<file path="config.mk">
export PLATFORM = ihp-sg13g2
export DESIGN_NAME = ahb_lite_master_flat
export DESIGN_NICKNAME = d
export VERILOG_FILES = /design/src/rtl/ahb_lite_master_if.sv /design/src/rtl/ahb_lite_master.sv /design/src/flat_wrapper.sv
export SDC_FILE = /design/constraint.sdc
export NUM_CORES = 1
export LEC_CHECK = 0
export BUFFER_PORTS_ARGS = -buffer_cell sg13g2_buf_2
export CAP_MARGIN = 20
export CELL_PAD_IN_SITES_DETAIL_PLACEMENT = 1
export CELL_PAD_IN_SITES_GLOBAL_PLACEMENT = 1
export CORE_ASPECT_RATIO = 1.4
export CORE_MARGIN = 35
export CORE_UTILIZATION = 40
export CTS_CLUSTER_DIAMETER = 100
export CTS_CLUSTER_SIZE = 4
export DETAILED_ROUTE_END_ITERATION = 8
export PLACE_DENSITY_LB_ADDON = 0.08
export SYNTH_ARGS = -nofsm -noshare
export SYNTH_HDL_FRONTEND = slang
export SYNTH_SLANG_ARGS = --single-unit
</file>
<file path="constraint.sdc">
create_clock -name HCLK -period 3.3 [get_ports HCLK]
set_clock_uncertainty 0.15 [all_clocks]
set_input_delay 0.495 -clock HCLK [delete_from_list [all_inputs] [get_ports HCLK]]
set_output_delay 0.495 -clock HCLK [all_outputs]
set_load 0.01 [all_outputs]
</file>
<file path="src/rtl/ahb_lite_master_if.sv">
// AHB-Lite bus between one initiator and one responder.
interface ahb_lite_master_if #(
    parameter int ADDR_WIDTH = 32,
    parameter int DATA_WIDTH = 32
);
    logic [ADDR_WIDTH-1:0] HADDR;
    logic                  HWRITE;
    logic [2:0]            HSIZE;
    logic [2:0]            HBURST;
    logic [1:0]            HTRANS;
    logic [3:0]            HPROT;
    logic                  HMASTLOCK;
    logic [DATA_WIDTH-1:0] HWDATA;
    logic [DATA_WIDTH-1:0] HRDATA;
    logic                  HREADY;
    logic                  HRESP;

    modport master (
        output HADDR, HWRITE, HSIZE, HBURST, HTRANS, HPROT, HMASTLOCK, HWDATA,
        input  HRDATA, HREADY, HRESP
    );

    modport slave (
        input  HADDR, HWRITE, HSIZE, HBURST, HTRANS, HPROT, HMASTLOCK, HWDATA,
        output HRDATA, HREADY, HRESP
    );
endinterface

</file>
<file path="src/rtl/ahb_lite_master.sv">
// AHB-Lite initiator: turns single commands into SINGLE / INCRx bursts,
// pipelines address and data phases and reports one response per command.
module ahb_lite_master #(
    parameter int ADDR_WIDTH = 32,
    parameter int DATA_WIDTH = 32,
    parameter int LEN_WIDTH  = 4
) (
    input  logic                  HCLK,
    input  logic                  HRESET,
    input  logic                  cmd_valid,
    output logic                  cmd_ready,
    input  logic [ADDR_WIDTH-1:0] cmd_addr,
    input  logic                  cmd_write,
    input  logic [2:0]            cmd_size,
    input  logic [LEN_WIDTH-1:0]  cmd_len,
    input  logic [DATA_WIDTH-1:0] wr_data,
    output logic                  wr_ready,
    output logic [DATA_WIDTH-1:0] rd_data,
    output logic                  rd_valid,
    output logic                  rsp_valid,
    output logic                  rsp_err,
    ahb_lite_master_if.master     bus
);

    localparam int MAX_SIZE = $clog2(DATA_WIDTH / 8);

    localparam logic [2:0] HBURST_SINGLE = 3'b000;
    localparam logic [2:0] HBURST_INCR   = 3'b001;
    localparam logic [2:0] HBURST_INCR4  = 3'b011;
    localparam logic [2:0] HBURST_INCR8  = 3'b101;
    localparam logic [2:0] HBURST_INCR16 = 3'b111;

    typedef enum logic [1:0] {
        HTRANS_IDLE   = 2'b00,
        HTRANS_BUSY   = 2'b01,
        HTRANS_NONSEQ = 2'b10,
        HTRANS_SEQ    = 2'b11
    } htrans_t;

    typedef enum logic [2:0] {
        S_IDLE,
        S_ADDR,
        S_WAIT_LAST,
        S_ERR,
        S_DONE
    } state_t;

    state_t                r_state;
    state_t                w_state_next;

    logic [ADDR_WIDTH-1:0] r_addr;
    logic                  r_write;
    logic [2:0]            r_size;
    logic [2:0]            r_burst;
    logic [LEN_WIDTH-1:0]  r_beats_left;   // address phases still to issue after the current one
    logic                  r_nonseq;       // current address beat starts a new sequence
    logic                  r_reject;
    logic                  r_err;
    logic                  r_dphase;       // a data phase is in progress on the bus
    logic [DATA_WIDTH-1:0] r_hwdata;
    logic [DATA_WIDTH-1:0] r_rd_data;
    logic                  r_rd_valid;

    logic [ADDR_WIDTH-1:0] w_last_addr;
    logic [ADDR_WIDTH-1:0] w_addr_next;
    logic                  w_cross_1k;
    logic                  w_reject;
    logic [2:0]            w_burst;
    htrans_t               w_htrans;
    logic                  w_cmd_accept;
    logic                  w_addr_accept;
    logic                  w_beat_done;
    logic                  w_set_err;
    logic                  w_data_err;

    // Decode an incoming command: legality, 1KB crossing and burst encoding.
    always_comb begin
        w_last_addr = cmd_addr + (ADDR_WIDTH'(cmd_len) << cmd_size);
        w_cross_1k  = (w_last_addr[ADDR_WIDTH-1:10] != cmd_addr[ADDR_WIDTH-1:10]);
        w_reject    = (cmd_size > 3'(MAX_SIZE)) ||
                      ((cmd_addr & ((ADDR_WIDTH'(1) << cmd_size) - ADDR_WIDTH'(1))) != '0);
        if (w_cross_1k) begin
            w_burst = HBURST_INCR;
        end else begin
            case (32'(cmd_len))
                0:       w_burst = HBURST_SINGLE;
                3:       w_burst = HBURST_INCR4;
                7:       w_burst = HBURST_INCR8;
                15:      w_burst = HBURST_INCR16;
                default: w_burst = HBURST_INCR;
            endcase
        end
    end

    assign w_addr_next = r_addr + (ADDR_WIDTH'(1) << r_size);
    assign w_data_err  = r_dphase && bus.HRESP;

    // Next-state and handshake decode; address beats advance only on HREADY.
    always_comb begin
        // NOTE: every output gets a default first so no path through the case infers a latch.
        w_state_next  = r_state;
        w_cmd_accept  = 1'b0;
        w_addr_accept = 1'b0;
        w_beat_done   = 1'b0;
        w_set_err     = 1'b0;
        w_htrans      = HTRANS_IDLE;
        cmd_ready     = 1'b0;
        wr_ready      = 1'b0;
        rsp_valid     = 1'b0;
        rsp_err       = 1'b0;
        case (r_state)
            S_IDLE: begin
                cmd_ready = 1'b1;
                if (cmd_valid) begin
                    w_cmd_accept = 1'b1;
                    w_state_next = S_ADDR;
                end
            end
            S_ADDR: begin
                if (r_reject) begin
                    // Illegal command: respond with an error, never touch the bus.
                    w_set_err    = 1'b1;
                    w_state_next = S_DONE;
                end else begin
                    w_htrans = r_nonseq ? HTRANS_NONSEQ : HTRANS_SEQ;
                    if (w_data_err) begin
                        // HRESP with HREADY low is the first ERROR cycle; with HREADY high
                        // the slave skipped it, so finish immediately.
                        w_set_err    = bus.HREADY;
                        w_state_next = bus.HREADY ? S_DONE : S_ERR;
                    end else if (bus.HREADY) begin
                        w_addr_accept = 1'b1;
                        w_beat_done   = r_dphase;
                        wr_ready      = r_write;
                        if (r_beats_left == '0) begin
                            w_state_next = S_WAIT_LAST;
                        end
                    end
                end
            end
            S_WAIT_LAST: begin
                if (w_data_err) begin
                    w_set_err    = bus.HREADY;
                    w_state_next = bus.HREADY ? S_DONE : S_ERR;
                end else if (bus.HREADY) begin
                    w_beat_done  = 1'b1;
                    w_state_next = S_DONE;
                end
            end
            S_ERR: begin
                if (bus.HREADY) begin
                    w_set_err    = 1'b1;
                    w_state_next = S_DONE;
                end
            end
            S_DONE: begin
                rsp_valid    = 1'b1;
                rsp_err      = r_err;
                w_state_next = S_IDLE;
            end
            default: w_state_next = S_IDLE;
        endcase
    end

    // State register; reset abandons any outstanding transfer.
    always_ff @(posedge HCLK or posedge HRESET) begin
        if (HRESET) begin
            r_state <= S_IDLE;
        end else begin
            // NOTE: non-blocking so every register samples pre-edge values regardless of block order.
            r_state <= w_state_next;
        end
    end

    // Command latch, address sequencing, write/read data registers.
    always_ff @(posedge HCLK or posedge HRESET) begin
        if (HRESET) begin
            r_addr       <= '0;
            r_write      <= 1'b0;
            r_size       <= '0;
            r_burst      <= '0;
            r_beats_left <= '0;
            r_nonseq     <= 1'b0;
            r_reject     <= 1'b0;
            r_err        <= 1'b0;
            r_dphase     <= 1'b0;
            r_hwdata     <= '0;
            r_rd_data    <= '0;
            r_rd_valid   <= 1'b0;
        end else begin
            r_rd_valid <= 1'b0;
            if (w_cmd_accept) begin
                r_addr       <= cmd_addr;
                r_write      <= cmd_write;
                r_size       <= cmd_size;
                r_burst      <= w_burst;
                r_beats_left <= cmd_len;
                r_nonseq     <= 1'b1;
                r_reject     <= w_reject;
                r_err        <= 1'b0;
            end
            if (w_addr_accept) begin
                r_addr       <= w_addr_next;
                r_beats_left <= r_beats_left - LEN_WIDTH'(1);
                // A beat landing on a 1KB boundary must restart the sequence.
                r_nonseq     <= (w_addr_next[9:0] == 10'd0);
                if (r_write) begin
                    r_hwdata <= wr_data;
                end
            end
            // Each HREADY edge closes the current data phase and opens the next one, if any.
            if (bus.HREADY) begin
                r_dphase <= w_addr_accept;
            end
            if (w_beat_done && !r_write) begin
                r_rd_data  <= bus.HRDATA;
                r_rd_valid <= 1'b1;
            end
            if (w_set_err) begin
                r_err <= 1'b1;
            end
        end
    end

    assign bus.HADDR     = r_addr;
    assign bus.HWRITE    = r_write;
    assign bus.HSIZE     = r_size;
    assign bus.HBURST    = r_burst;
    assign bus.HTRANS    = w_htrans;
    assign bus.HPROT     = 4'b0011;
    assign bus.HMASTLOCK = 1'b0;
    assign bus.HWDATA    = r_hwdata;
    assign rd_data       = r_rd_data;
    assign rd_valid      = r_rd_valid;

endmodule

</file>
<file path="src/flat_wrapper.sv">
// flat-port wrapper written by rule: the top's interface ports become plain ports
module ahb_lite_master_flat 
#(
    parameter int ADDR_WIDTH = 32,
    parameter int DATA_WIDTH = 32,
    parameter int LEN_WIDTH  = 4
)
  (HCLK, HRESET, cmd_valid, cmd_ready, cmd_addr, cmd_write, cmd_size, cmd_len, wr_data, wr_ready, rd_data, rd_valid, rsp_valid, rsp_err, bus_HADDR, bus_HWRITE, bus_HSIZE, bus_HBURST, bus_HTRANS, bus_HPROT, bus_HMASTLOCK, bus_HWDATA, bus_HRDATA, bus_HREADY, bus_HRESP);
  ahb_lite_master_if #(.ADDR_WIDTH(ADDR_WIDTH), .DATA_WIDTH(DATA_WIDTH)) bus_i ();
  input  logic HCLK;
  input  logic HRESET;
  input  logic cmd_valid;
  output logic cmd_ready;
  input  logic [ADDR_WIDTH-1:0] cmd_addr;
  input  logic cmd_write;
  input  logic [2:0] cmd_size;
  input  logic [LEN_WIDTH-1:0] cmd_len;
  input  logic [DATA_WIDTH-1:0] wr_data;
  output logic wr_ready;
  output logic [DATA_WIDTH-1:0] rd_data;
  output logic rd_valid;
  output logic rsp_valid;
  output logic rsp_err;
  output wire logic [$bits(bus_i.HADDR)-1:0] bus_HADDR;
  output wire logic [$bits(bus_i.HWRITE)-1:0] bus_HWRITE;
  output wire logic [$bits(bus_i.HSIZE)-1:0] bus_HSIZE;
  output wire logic [$bits(bus_i.HBURST)-1:0] bus_HBURST;
  output wire logic [$bits(bus_i.HTRANS)-1:0] bus_HTRANS;
  output wire logic [$bits(bus_i.HPROT)-1:0] bus_HPROT;
  output wire logic [$bits(bus_i.HMASTLOCK)-1:0] bus_HMASTLOCK;
  output wire logic [$bits(bus_i.HWDATA)-1:0] bus_HWDATA;
  input wire logic [$bits(bus_i.HRDATA)-1:0] bus_HRDATA;
  input wire logic [$bits(bus_i.HREADY)-1:0] bus_HREADY;
  input wire logic [$bits(bus_i.HRESP)-1:0] bus_HRESP;
  assign bus_HADDR = bus_i.HADDR;
  assign bus_HWRITE = bus_i.HWRITE;
  assign bus_HSIZE = bus_i.HSIZE;
  assign bus_HBURST = bus_i.HBURST;
  assign bus_HTRANS = bus_i.HTRANS;
  assign bus_HPROT = bus_i.HPROT;
  assign bus_HMASTLOCK = bus_i.HMASTLOCK;
  assign bus_HWDATA = bus_i.HWDATA;
  assign bus_i.HRDATA = bus_HRDATA;
  assign bus_i.HREADY = bus_HREADY;
  assign bus_i.HRESP = bus_HRESP;
  ahb_lite_master #(.ADDR_WIDTH(ADDR_WIDTH), .DATA_WIDTH(DATA_WIDTH), .LEN_WIDTH(LEN_WIDTH)) u_core (.HCLK(HCLK), .HRESET(HRESET), .cmd_valid(cmd_valid), .cmd_ready(cmd_ready), .cmd_addr(cmd_addr), .cmd_write(cmd_write), .cmd_size(cmd_size), .cmd_len(cmd_len), .wr_data(wr_data), .wr_ready(wr_ready), .rd_data(rd_data), .rd_valid(rd_valid), .rsp_valid(rsp_valid), .rsp_err(rsp_err), .bus(bus_i));
endmodule
</file>
==> results.json, run 1 <==
{
  "outcome": "complete, but fails checks",
  "violations": "max-fanout violations",
  "tightest_slew_ns": 0.410,
  "cts_setup_buffers": 0,
  "p_sw_mw": 1.94,
  "grt_usage": 0.0801,
  "tapCellCount": 0,
  "worstSetupPathType": "reg -> reg",
  "hpwl_um": 27600,
  "n_fill_cell": 1803,
  "ctsHoldBuffers": 0,
  "globalplace.congestion": 0.617,
  "synth_area_um2": 11000,
  "fin_crit_ns": 2.52,
  "diodes": 0,
  "swShare": 0.275,
  "synth_cell_types": 35,
  "viasPerCell": 6.24,
  "drtPass1Iterations": 4,
  "htreeDepth": 5,
  "antenna_left": 0,
  "p_int_mw": 5.10,
  "row_count": 51,
  "chipHeight_um": 266,
  "clock_latency_ns": 0.37,
  "routed_wl_um": 34400,
  "dieWidth_um": 210,
  "endpoint_kind": "register",
  "drt_iter0_drc": 347,
  "synth_area_per_cell_um2": 17.3,
  "ios": 224,
  "hp-class": "reg -> reg",
  "gr-total-overflow": 0,
  "cts_tree": "done",
  "worstPathMaxFanout": 6,
  "synth_cells": 637,
  "leakagePower_nw": 797,
  "start_util": 0.409,
  "clockBufferDepth": 3,
  "grt_pass1_vias": 6148,
  "dp_cells": 862,
  "seq_area_frac_synth": 0.512,
  "tns_ns": 0,
  "setup_slack_ns": 0.781,
  "post-place-ws_ns": 0.831,
  "yosysTopAreaCell": "dfrbpq_1",
  "port_buffers": 218,
  "cp-start-kind": "register",
  "power_density_nw_per_um2": 486,
  "die_area_um2": 55900,
  "ff_latch_area_um2": 5630,
  "multi_input_area_um2": 4610,
  "maxCapViolCount": 0,
  "grt_max_degree": 17,
  "slew-limit-headroom": 0.837,
  "clock-sinks": 115,
  "finalSetupViolCount": 0,
  "critPathRequiredTime_ns": 3.38,
  "antenna_found_initial": 0,
  "clock_power_share": 0.288,
  "vdd_drop_max_uv": 10400,
  "routed-via-count": 5770,
  "rsz0062_at_grt": "no",
  "wire_per_inst_um": 37.2,
  "post_synth_most_frequent_cells": "dfrbpq_1 (115), mux2_1 (71), o21ai_1 (58), nand2_1 (55), inv_1 (43)",
  "ctsResizeCount": 0,
  "synth_seq_cells": 115,
  "root_buffer": "buf_8",
  "drcViolationCount": 0,
  "area_growth_pct": 31.6,
  "finalNonFillerCells": 924,
  "grt_pass1_wl_um": 49900,
  "hold_viol": 0,
  "fmax_mhz": 397,
  "yosys_warnings": 1,
  "numCtsBuffers": 49,
  "fin_nets": 1022,
  "drv_slew": 0,
  "cp_data_arrival_time_ns": 2.60,
  "ys.flop_type": "dfrbpq_1",
  "pwr-share-seq": 0.450,
  "p_comb_frac": 0.263,
  "drv_fanout": 1,
  "core_area_um2": 26900,
  "synth_area_leaders": "dfrbpq_1 (51%), mux2_1 (12%), o21ai_1 (4.8%)",
  "drive_gt1_frac": 0.293,
  "synth.most_common_cell": "dfrbpq_1",
  "synth_top_area_frac": 0.512,
  "fin_crit_sh": 0.763,
  "clk_transition_reported_paths_ns": 0.03
}
==> cell families (layout without fill, tap and decap cells) <==
logic type,count (synthesis),in the layout,synth area share
multiplexers,71,71,0.117
AND/OR/NAND/NOR,213,213,0.171
other,2,5,0.00132
flip-flops,115,115,0.512
AO/OA/AOI/OAI,135,135,0.123
XOR/XNOR,6,6,0.00792
buffers and inverters,95,379,0.0675
==> worst max-delay path: stages (launching register included) <==
cell and delay [ns]:
dfrbpq_1 0.23, buf_1 0.16, nand2_2 0.11, a21oi_2 0.11, a22oi_1 0.16, o21ai_1 0.34
nand4_1 0.43, or2_1 0.22, buf_1 0.14, nor3_1 0.19, a22oi_1 0.10, o21ai_1 0.05
==> power groups by stage <==
stage                     registers (mW)  logic, mW  clock network, mW
after detailed placement            3.18       1.85                  0
final                               3.16       1.85               2.02
after CTS                           3.17       1.87               2.04
after global placement              3.14       1.82                  0
after floorplan                     3.20      0.937                  0
after global routing                3.23       2.03               2.12
==> metal layers <==
| metal | vias up | wire length (um) | GRT usage | part of all wire |
|---|---|---|---|---|
| Metal1 | 2883 | - | - | - |
| Metal2 | 2786 | 17000 | 0.191 | 0.49 |
| Metal3 | 101 | 16600 | 0.135 | 0.48 |
| Metal4 | 0 | 745 | 0.000236 | 0.022 |
| Metal5 | - | 0 | 0 | 0 |
==> per-stage QoR <==
step	total power [mW]	area [um^2]	hold WS (ns)	util
3_5_place_dp	5.03	12900	0.139	0.479
2_1_floorplan	4.14	11000	0.138	-
6_report	7.04	14500	0.146	0.537
3_3_place_gp	4.97	12900	0.125	0.479
4_1_cts	7.08	14500	0.133	0.537
5_1_grt	7.38	14500	0.138	0.537
==> flip-flops by register name (all words and copies together) (netlist names) <==
name,cells
u_core.r_nonseq,1
u_core.bus.HSIZE,3
u_core.rd_data,32
u_core.r_err,1
u_core.bus.HWDATA,32
u_core.bus.HADDR,32
u_core.r_state,3
u_core.r_beats_left,4
u_core.rd_valid,1
u_core.r_dphase,1
u_core.bus.HWRITE,1
u_core.bus.HBURST,3
u_core.r_reject,1
==> cell type report <==
class                   count  area share
flip-flops and latches    115       0.389
tie cells                   5     0.00251
inverters                  43      0.0162
multi-input cells         425       0.319
clock buffers              49       0.104
repair buffers            274       0.165
clock inverters            13     0.00489
==> cells in the final DEF, fill, tap and decap left out, drive strengths merged, types with 3 or more instances in the layout <==
cell type,instances
nand4,7
xnor2,3
o21ai,58
tielo,3
nor4,10
a21oi,37
or3,3
nor2,29
mux2,71
nand2b,6
buf,323
xor2,3
dfrbpq,115
a21o,6
nand3,39
inv,56
nor3,24
a221oi,11
and3,6
a22oi,23
nor2b,6
and2,16
or2,6
nand2,56
==> path summary, 6_finish.rpt <==
kind / start / to / slack (ns) / cells past startpoint
max in group asynchronous: HRESET / u_core.bus.HSIZE[1] / 1.85 / 5
min in group asynchronous: HRESET / u_core.rd_data[17] / 0.35 / 2
worst max-delay path: u_core.bus.HSIZE[0] / u_core.bus.HADDR[25] / 0.78 / 11
worst min-delay path: u_core.bus.HBURST[0] / u_core.bus.HBURST[0] / 0.15 / 2
worst max register to register: u_core.bus.HSIZE[0] / u_core.bus.HADDR[25] / 0.78 / 11
worst min register to register: u_core.bus.HBURST[0] / u_core.bus.HBURST[0] / 0.15 / 2
Note: power is estimated with default switching activity, not from simulation.
==> run 2, diff against run 1 <==
Settings changed: CORE_UTILIZATION 40 to 37.
Clock period 3.3 ns to 2.2 ns, I/O delays scaled along.
==> run 2 against run 1 <==
The flow still finishes with violations (max-fanout violations). Core utilization up 0.32 points. Global-route usage is 0.060 points higher. Via count is 7.4% higher. Worst hold slack worse by 0.13 ns. Wire length is 12% higher. Power increased by 53%. Die area up 5.7%. Flip-flop and latch count unchanged. Critical path depth shrank 4. Largest power group unchanged.
==> results.json, run 2 (same netlist as run 1, synthesis figures left out) <==
{
  "post-place-ws_ns": 0.0663,
  "gr-total-overflow": 0,
  "clockBufferDepth": 3,
  "violations": "max-fanout violations",
  "finalSetupViolCount": 0,
  "routed-via-count": 6197,
  "htreeDepth": 5,
  "setup_slack_ns": 0.145,
  "drv_slew": 0,
  "port_buffers": 218,
  "core_area_um2": 29100,
  "clock_latency_ns": 0.36,
  "fin_nets": 1112,
  "vdd_drop_max_uv": 8830,
  "area_growth_pct": 43.2,
  "fin_crit_sh": 0.934,
  "clk_transition_reported_paths_ns": 0.02,
  "chipHeight_um": 274,
  "holdPathStages": 3,
  "hpwl_um": 28200,
  "viasPerCell": 6.11,
  "grt_max_degree": 17,
  "power_density_nw_per_um2": 686,
  "drv_fanout": 1,
  "antenna_found_initial": 0,
  "antenna_left": 0,
  "cts_tree": "done",
  "endpoint_kind": "primary output",
  "final_core_util": 0.541,
  "final_common_cell": "buf_2",
  "worstSetupPathType": "reg -> out",
  "fin_crit_ns": 2.06,
  "wire_per_inst_um": 38.0,
  "die_area_um2": 59100,
  "slew-limit-headroom": 0.859,
  "numCtsBuffers": 49,
  "maxCapViolCount": 0,
  "start_util": 0.378,
  "power.total_mw": 10.8,
  "critPathRequiredTime_ns": 1.72,
  "hold_viol": 0,
  "layout_common_cells": "buf_2 (222), dfrbpq_1 (115), buf_1 (75)",
  "tns_ns": 0,
  "drcViolationCount": 0,
  "grt_pass1_vias": 6551,
  "dieWidth_um": 216,
  "row_count": 53,
  "leakagePower_nw": 869,
  "tightest_slew_ns": 0.355,
  "globalplace.congestion": 0.604,
  "clock-sinks": 115,
  "design_area_um2": 15800,
  "rsz0062_at_grt": "no",
  "hp-class": "in -> reg",
  "drt_iter0_drc": 301,
  "placed_cell_area_um2": 13100,
  "grt_pass1_wl_um": 53000,
  "grt_usage": 0.0807,
  "worstPathMaxFanout": 8,
  "outcome": "complete, but fails checks",
  "drive_gt1_frac": 0.276,
  "tapCellCount": 0,
  "routed_wl_um": 38500,
  "r2r_cells": 10,
  "cp_data_arrival_time_ns": 1.58,
  "diodes": 0,
  "fmax_mhz": 487,
  "ios": 224,
  "n_fill_cell": 1929,
  "root_buffer": "buf_8",
  "cp-start-kind": "register",
  "drtPass1Iterations": 4
}
run 2: area by class of cell:
cell class | count | area (um^2) | area share
tie | 5 | 36.3 | 0.00230
clock buffer | 49 | 1500 | 0.0955
sequential | 115 | 5630 | 0.358
timing repair buffer | 364 | 3650 | 0.232
clock inverter | 13 | 70.8 | 0.00449
inverter | 43 | 236 | 0.0150
multi-input combinational | 425 | 4620 | 0.293
run 2: routing by layer:
layer,global-route usage,routed length (um)
Metal3,0.131,17500
Metal4,0.000504,639
Metal2,0.197,20300
Metal5,0,0
run 2: path summary, 6_finish.rpt:
kind,slack (ns),startpoint,end
min in group asynchronous,0.08,HRESET,u_core.bus.HADDR[17]
min reg2reg,0.14,u_core.bus.HBURST[0],u_core.bus.HBURST[0]
max,0.14,u_core.r_state[0],wr_ready
max in group asynchronous,1.17,HRESET,u_core.rd_data[30]
min,0.02,cmd_addr[6],u_core.bus.HADDR[6]
max reg2reg,0.19,u_core.bus.HSIZE[1],u_core.bus.HADDR[13]
run 2: worst max-delay path: stages (launching register included):
cell      delay [ns]
dfrbpq_1        0.23
inv_1           0.09
or3_1           0.21
nor3_2          0.16
and2_2          0.22
nand2_2         0.13
inv_1           0.08
buf_2           0.10
run 2: repair_timing:
item / CTS / global route
pin swaps: 0 / 2
gates resized for setup: 2 / 1
setup buffers: 0 / 4
hold endpoints to repair: 51 / 15
setup endpoints to repair: 1 / 4
hold buffers: 51 / 15
run 2: report_power, final:
group	total, mW	switching, mW	internal (mW)
sequential	4.77	0.551	4.22
clock	3.09	0.916	2.17
combinational	2.94	1.59	1.35
run 2: through the flow:
| stage | hold WS (ns) | std cells |
|---|---|---|
| after global routing | 0.00364 | 1014 |
| after global placement | 0.127 | 880 |
| final | 0.0153 | 1014 |
| after CTS | 0.000153 | 995 |
| after detailed placement | 0.137 | 882 |
| after floorplan | 0.138 | 640 |
==> run 3, diff against run 2 <==
Settings changed: CORE_MARGIN 35 to 20.
==> run 3 against run 2 <==
The run still ends with max-fanout violations unresolved. Critical path depth unchanged. Worst setup slack better by 0.035 ns. Clock power about the same.
==> results.json, run 3 (same netlist as run 1, synthesis figures left out) <==
{
  "antenna_left": 0,
  "viasPerCell": 6.13,
  "swShare": 0.279,
  "grt_pass1_vias": 6458,
  "grt_pass1_wl_um": 49800,
  "start_util": 0.378,
  "worstSetupPathType": "reg -> out",
  "p_comb_frac": 0.268,
  "drt_iter0_drc": 333,
  "endpoint_kind": "primary output",
  "drive_gt1_frac": 0.275,
  "p_int_mw": 7.74,
  "drtPass1Iterations": 4,
  "rrSetupSlack_ns": 0.21,
  "multi_input_area_um2": 4620,
  "fin_crit_sh": 0.919,
  "root_buffer": "buf_8",
  "core_area_um2": 29100,
  "leakagePower_nw": 875,
  "route.metal3.wl_um": 15600,
  "die_area_um2": 45300,
  "grt_usage": 0.0985,
  "dieWidth_um": 186,
  "clock_power_share": 0.287,
  "routed_wl_um": 34600,
  "htreeDepth": 5,
  "dp_cells": 884,
  "rsz0062_at_grt": "no",
  "drcViolationCount": 0,
  "power_density_nw_per_um2": 684,
  "whs_endpoint": "u_core.r_dphase",
  "hp-class": "in -> reg",
  "diodes": 0,
  "hold_viol": 0,
  "drt-metal2-wl_um": 18300,
  "tapCellCount": 0,
  "hpwl_um": 24500,
  "p_sw_mw": 2.99,
  "final_common_cell": "buf_2",
  "gr-total-overflow": 0,
  "chipHeight_um": 244,
  "tns_ns": 0,
  "ios": 224,
  "vdd_drop_max_uv": 9200,
  "fmax_mhz": 495,
  "tightest_slew_ns": 0.377,
  "violations": "max-fanout violations",
  "grt_max_degree": 17,
  "finalSetupViolCount": 0,
  "gr-usage-metal2": 0.250,
  "port_buffers": 218,
  "globalplace.congestion": 0.523,
  "drv_fanout": 1,
  "row_count": 53,
  "ff_latch_area_um2": 5630,
  "finalNonFillerCells": 1010,
  "slew-limit-headroom": 0.850,
  "busiest_layer": "Metal2",
  "r2r_cells": 11,
  "drv_slew": 0,
  "clk_transition_reported_paths_ns": 0.02,
  "outcome": "complete, but fails checks",
  "antenna_found_initial": 0,
  "routed-via-count": 6193,
  "clock-sinks": 115,
  "area_growth_pct": 42.5,
  "r2r-start": "u_core.bus.HSIZE[1]",
  "holdPathStages": 2,
  "grtUsagemetal4": 0.00239,
  "worstPathMaxFanout": 6,
  "wl_metal4_um": 756,
  "fin_crit_ns": 2.02,
  "pwr-share-seq": 0.444,
  "layout_common_cells": "buf_2 (221), dfrbpq_1 (115), buf_1 (77)",
  "maxCapViolCount": 0,
  "numCtsBuffers": 49,
  "rr_endpoint": "u_core.bus.HADDR[23]",
  "clockBufferDepth": 3,
  "hp-start": "bus_HREADY",
  "clock_latency_ns": 0.37,
  "fin_nets": 1108,
  "cp_data_arrival_time_ns": 1.54,
  "critPathRequiredTime_ns": 1.72,
  "n_fill_cell": 1924,
  "wire_per_inst_um": 34.3,
  "cts_tree": "done",
  "grt_util_metal3": 0.152,
  "cp-start-kind": "register"
}
-- run 3: layer usage --
layer,vias up,part of all wire
Metal1,3065,-
Metal2,3005,0.53
Metal3,123,0.45
Metal4,0,0.022
Metal5,-,0
-- run 3: power by group through the flow --
stage	registers (mW)	logic (mW)	clock network, mW
6_report	4.77	2.88	3.08
5_1_grt	4.86	3.16	3.23
4_1_cts	4.73	2.84	3.08
3_5_place_dp	4.73	2.75	0
3_3_place_gp	4.70	2.72	0
2_1_floorplan	4.79	1.41	0
-- run 3: worst max-delay path, stage by stage, from the launching register on --
cell      delay, ns
dfrbpq_1       0.23
inv_1          0.08
or3_1          0.20
nor3_2         0.16
and2_2         0.20
nand2_2        0.14
inv_1          0.07
buf_2          0.09
-- run 3: area by class of cell --
type,count,area share
clock buffer,49,0.0959
clock inverter,13,0.00451
inverter,43,0.0150
multi-input combinational,425,0.295
sequential,115,0.359
tie,5,0.00231
timing repair buffer,360,0.228
-- run 3: per-stage QoR --
stage               cell area [um^2]  utilization  hold slack, ns  worst slack [ns]  total power [mW]
detailed placement             13100        0.448           0.134             0.152              7.48
floorplan                      11000            -           0.138             0.392              6.19
global placement               13100        0.448           0.128             0.234              7.42
finish                         15700        0.538          0.0152             0.179              10.7
CTS                            15500        0.531        0.000608            0.0757              10.7
global route                   15700        0.538       -0.000370           0.00706              11.2
-- run 3: worst max path at each step --
stage	endpoint	startpoint	slack, ns
3_3_place_gp	u_core.bus.HWDATA[29]	bus_HRESP	0.23
6_report	wr_ready	u_core.r_state[0]	0.18
4_1_cts	wr_ready	u_core.r_state[0]	0.08
5_1_grt	u_core.bus.HADDR[23]	u_core.bus.HSIZE[1]	0.007
2_1_floorplan	u_core.bus.HADDR[30]	u_core.bus.HSIZE[0]	0.39
3_5_place_dp	u_core.bus.HBURST[2]	cmd_size[1]	0.15
-- run 3: what timing repair did --
| action | CTS | global route |
|---|---|---|
| setup endpoints to repair | 1 | 1 |
| resized for setup | 2 | 1 |
| hold buffers | 51 | 11 |
| hold endpoints to repair | 51 | 11 |
| pin swaps | 0 | 1 |
| setup buffers | 0 | 2 |
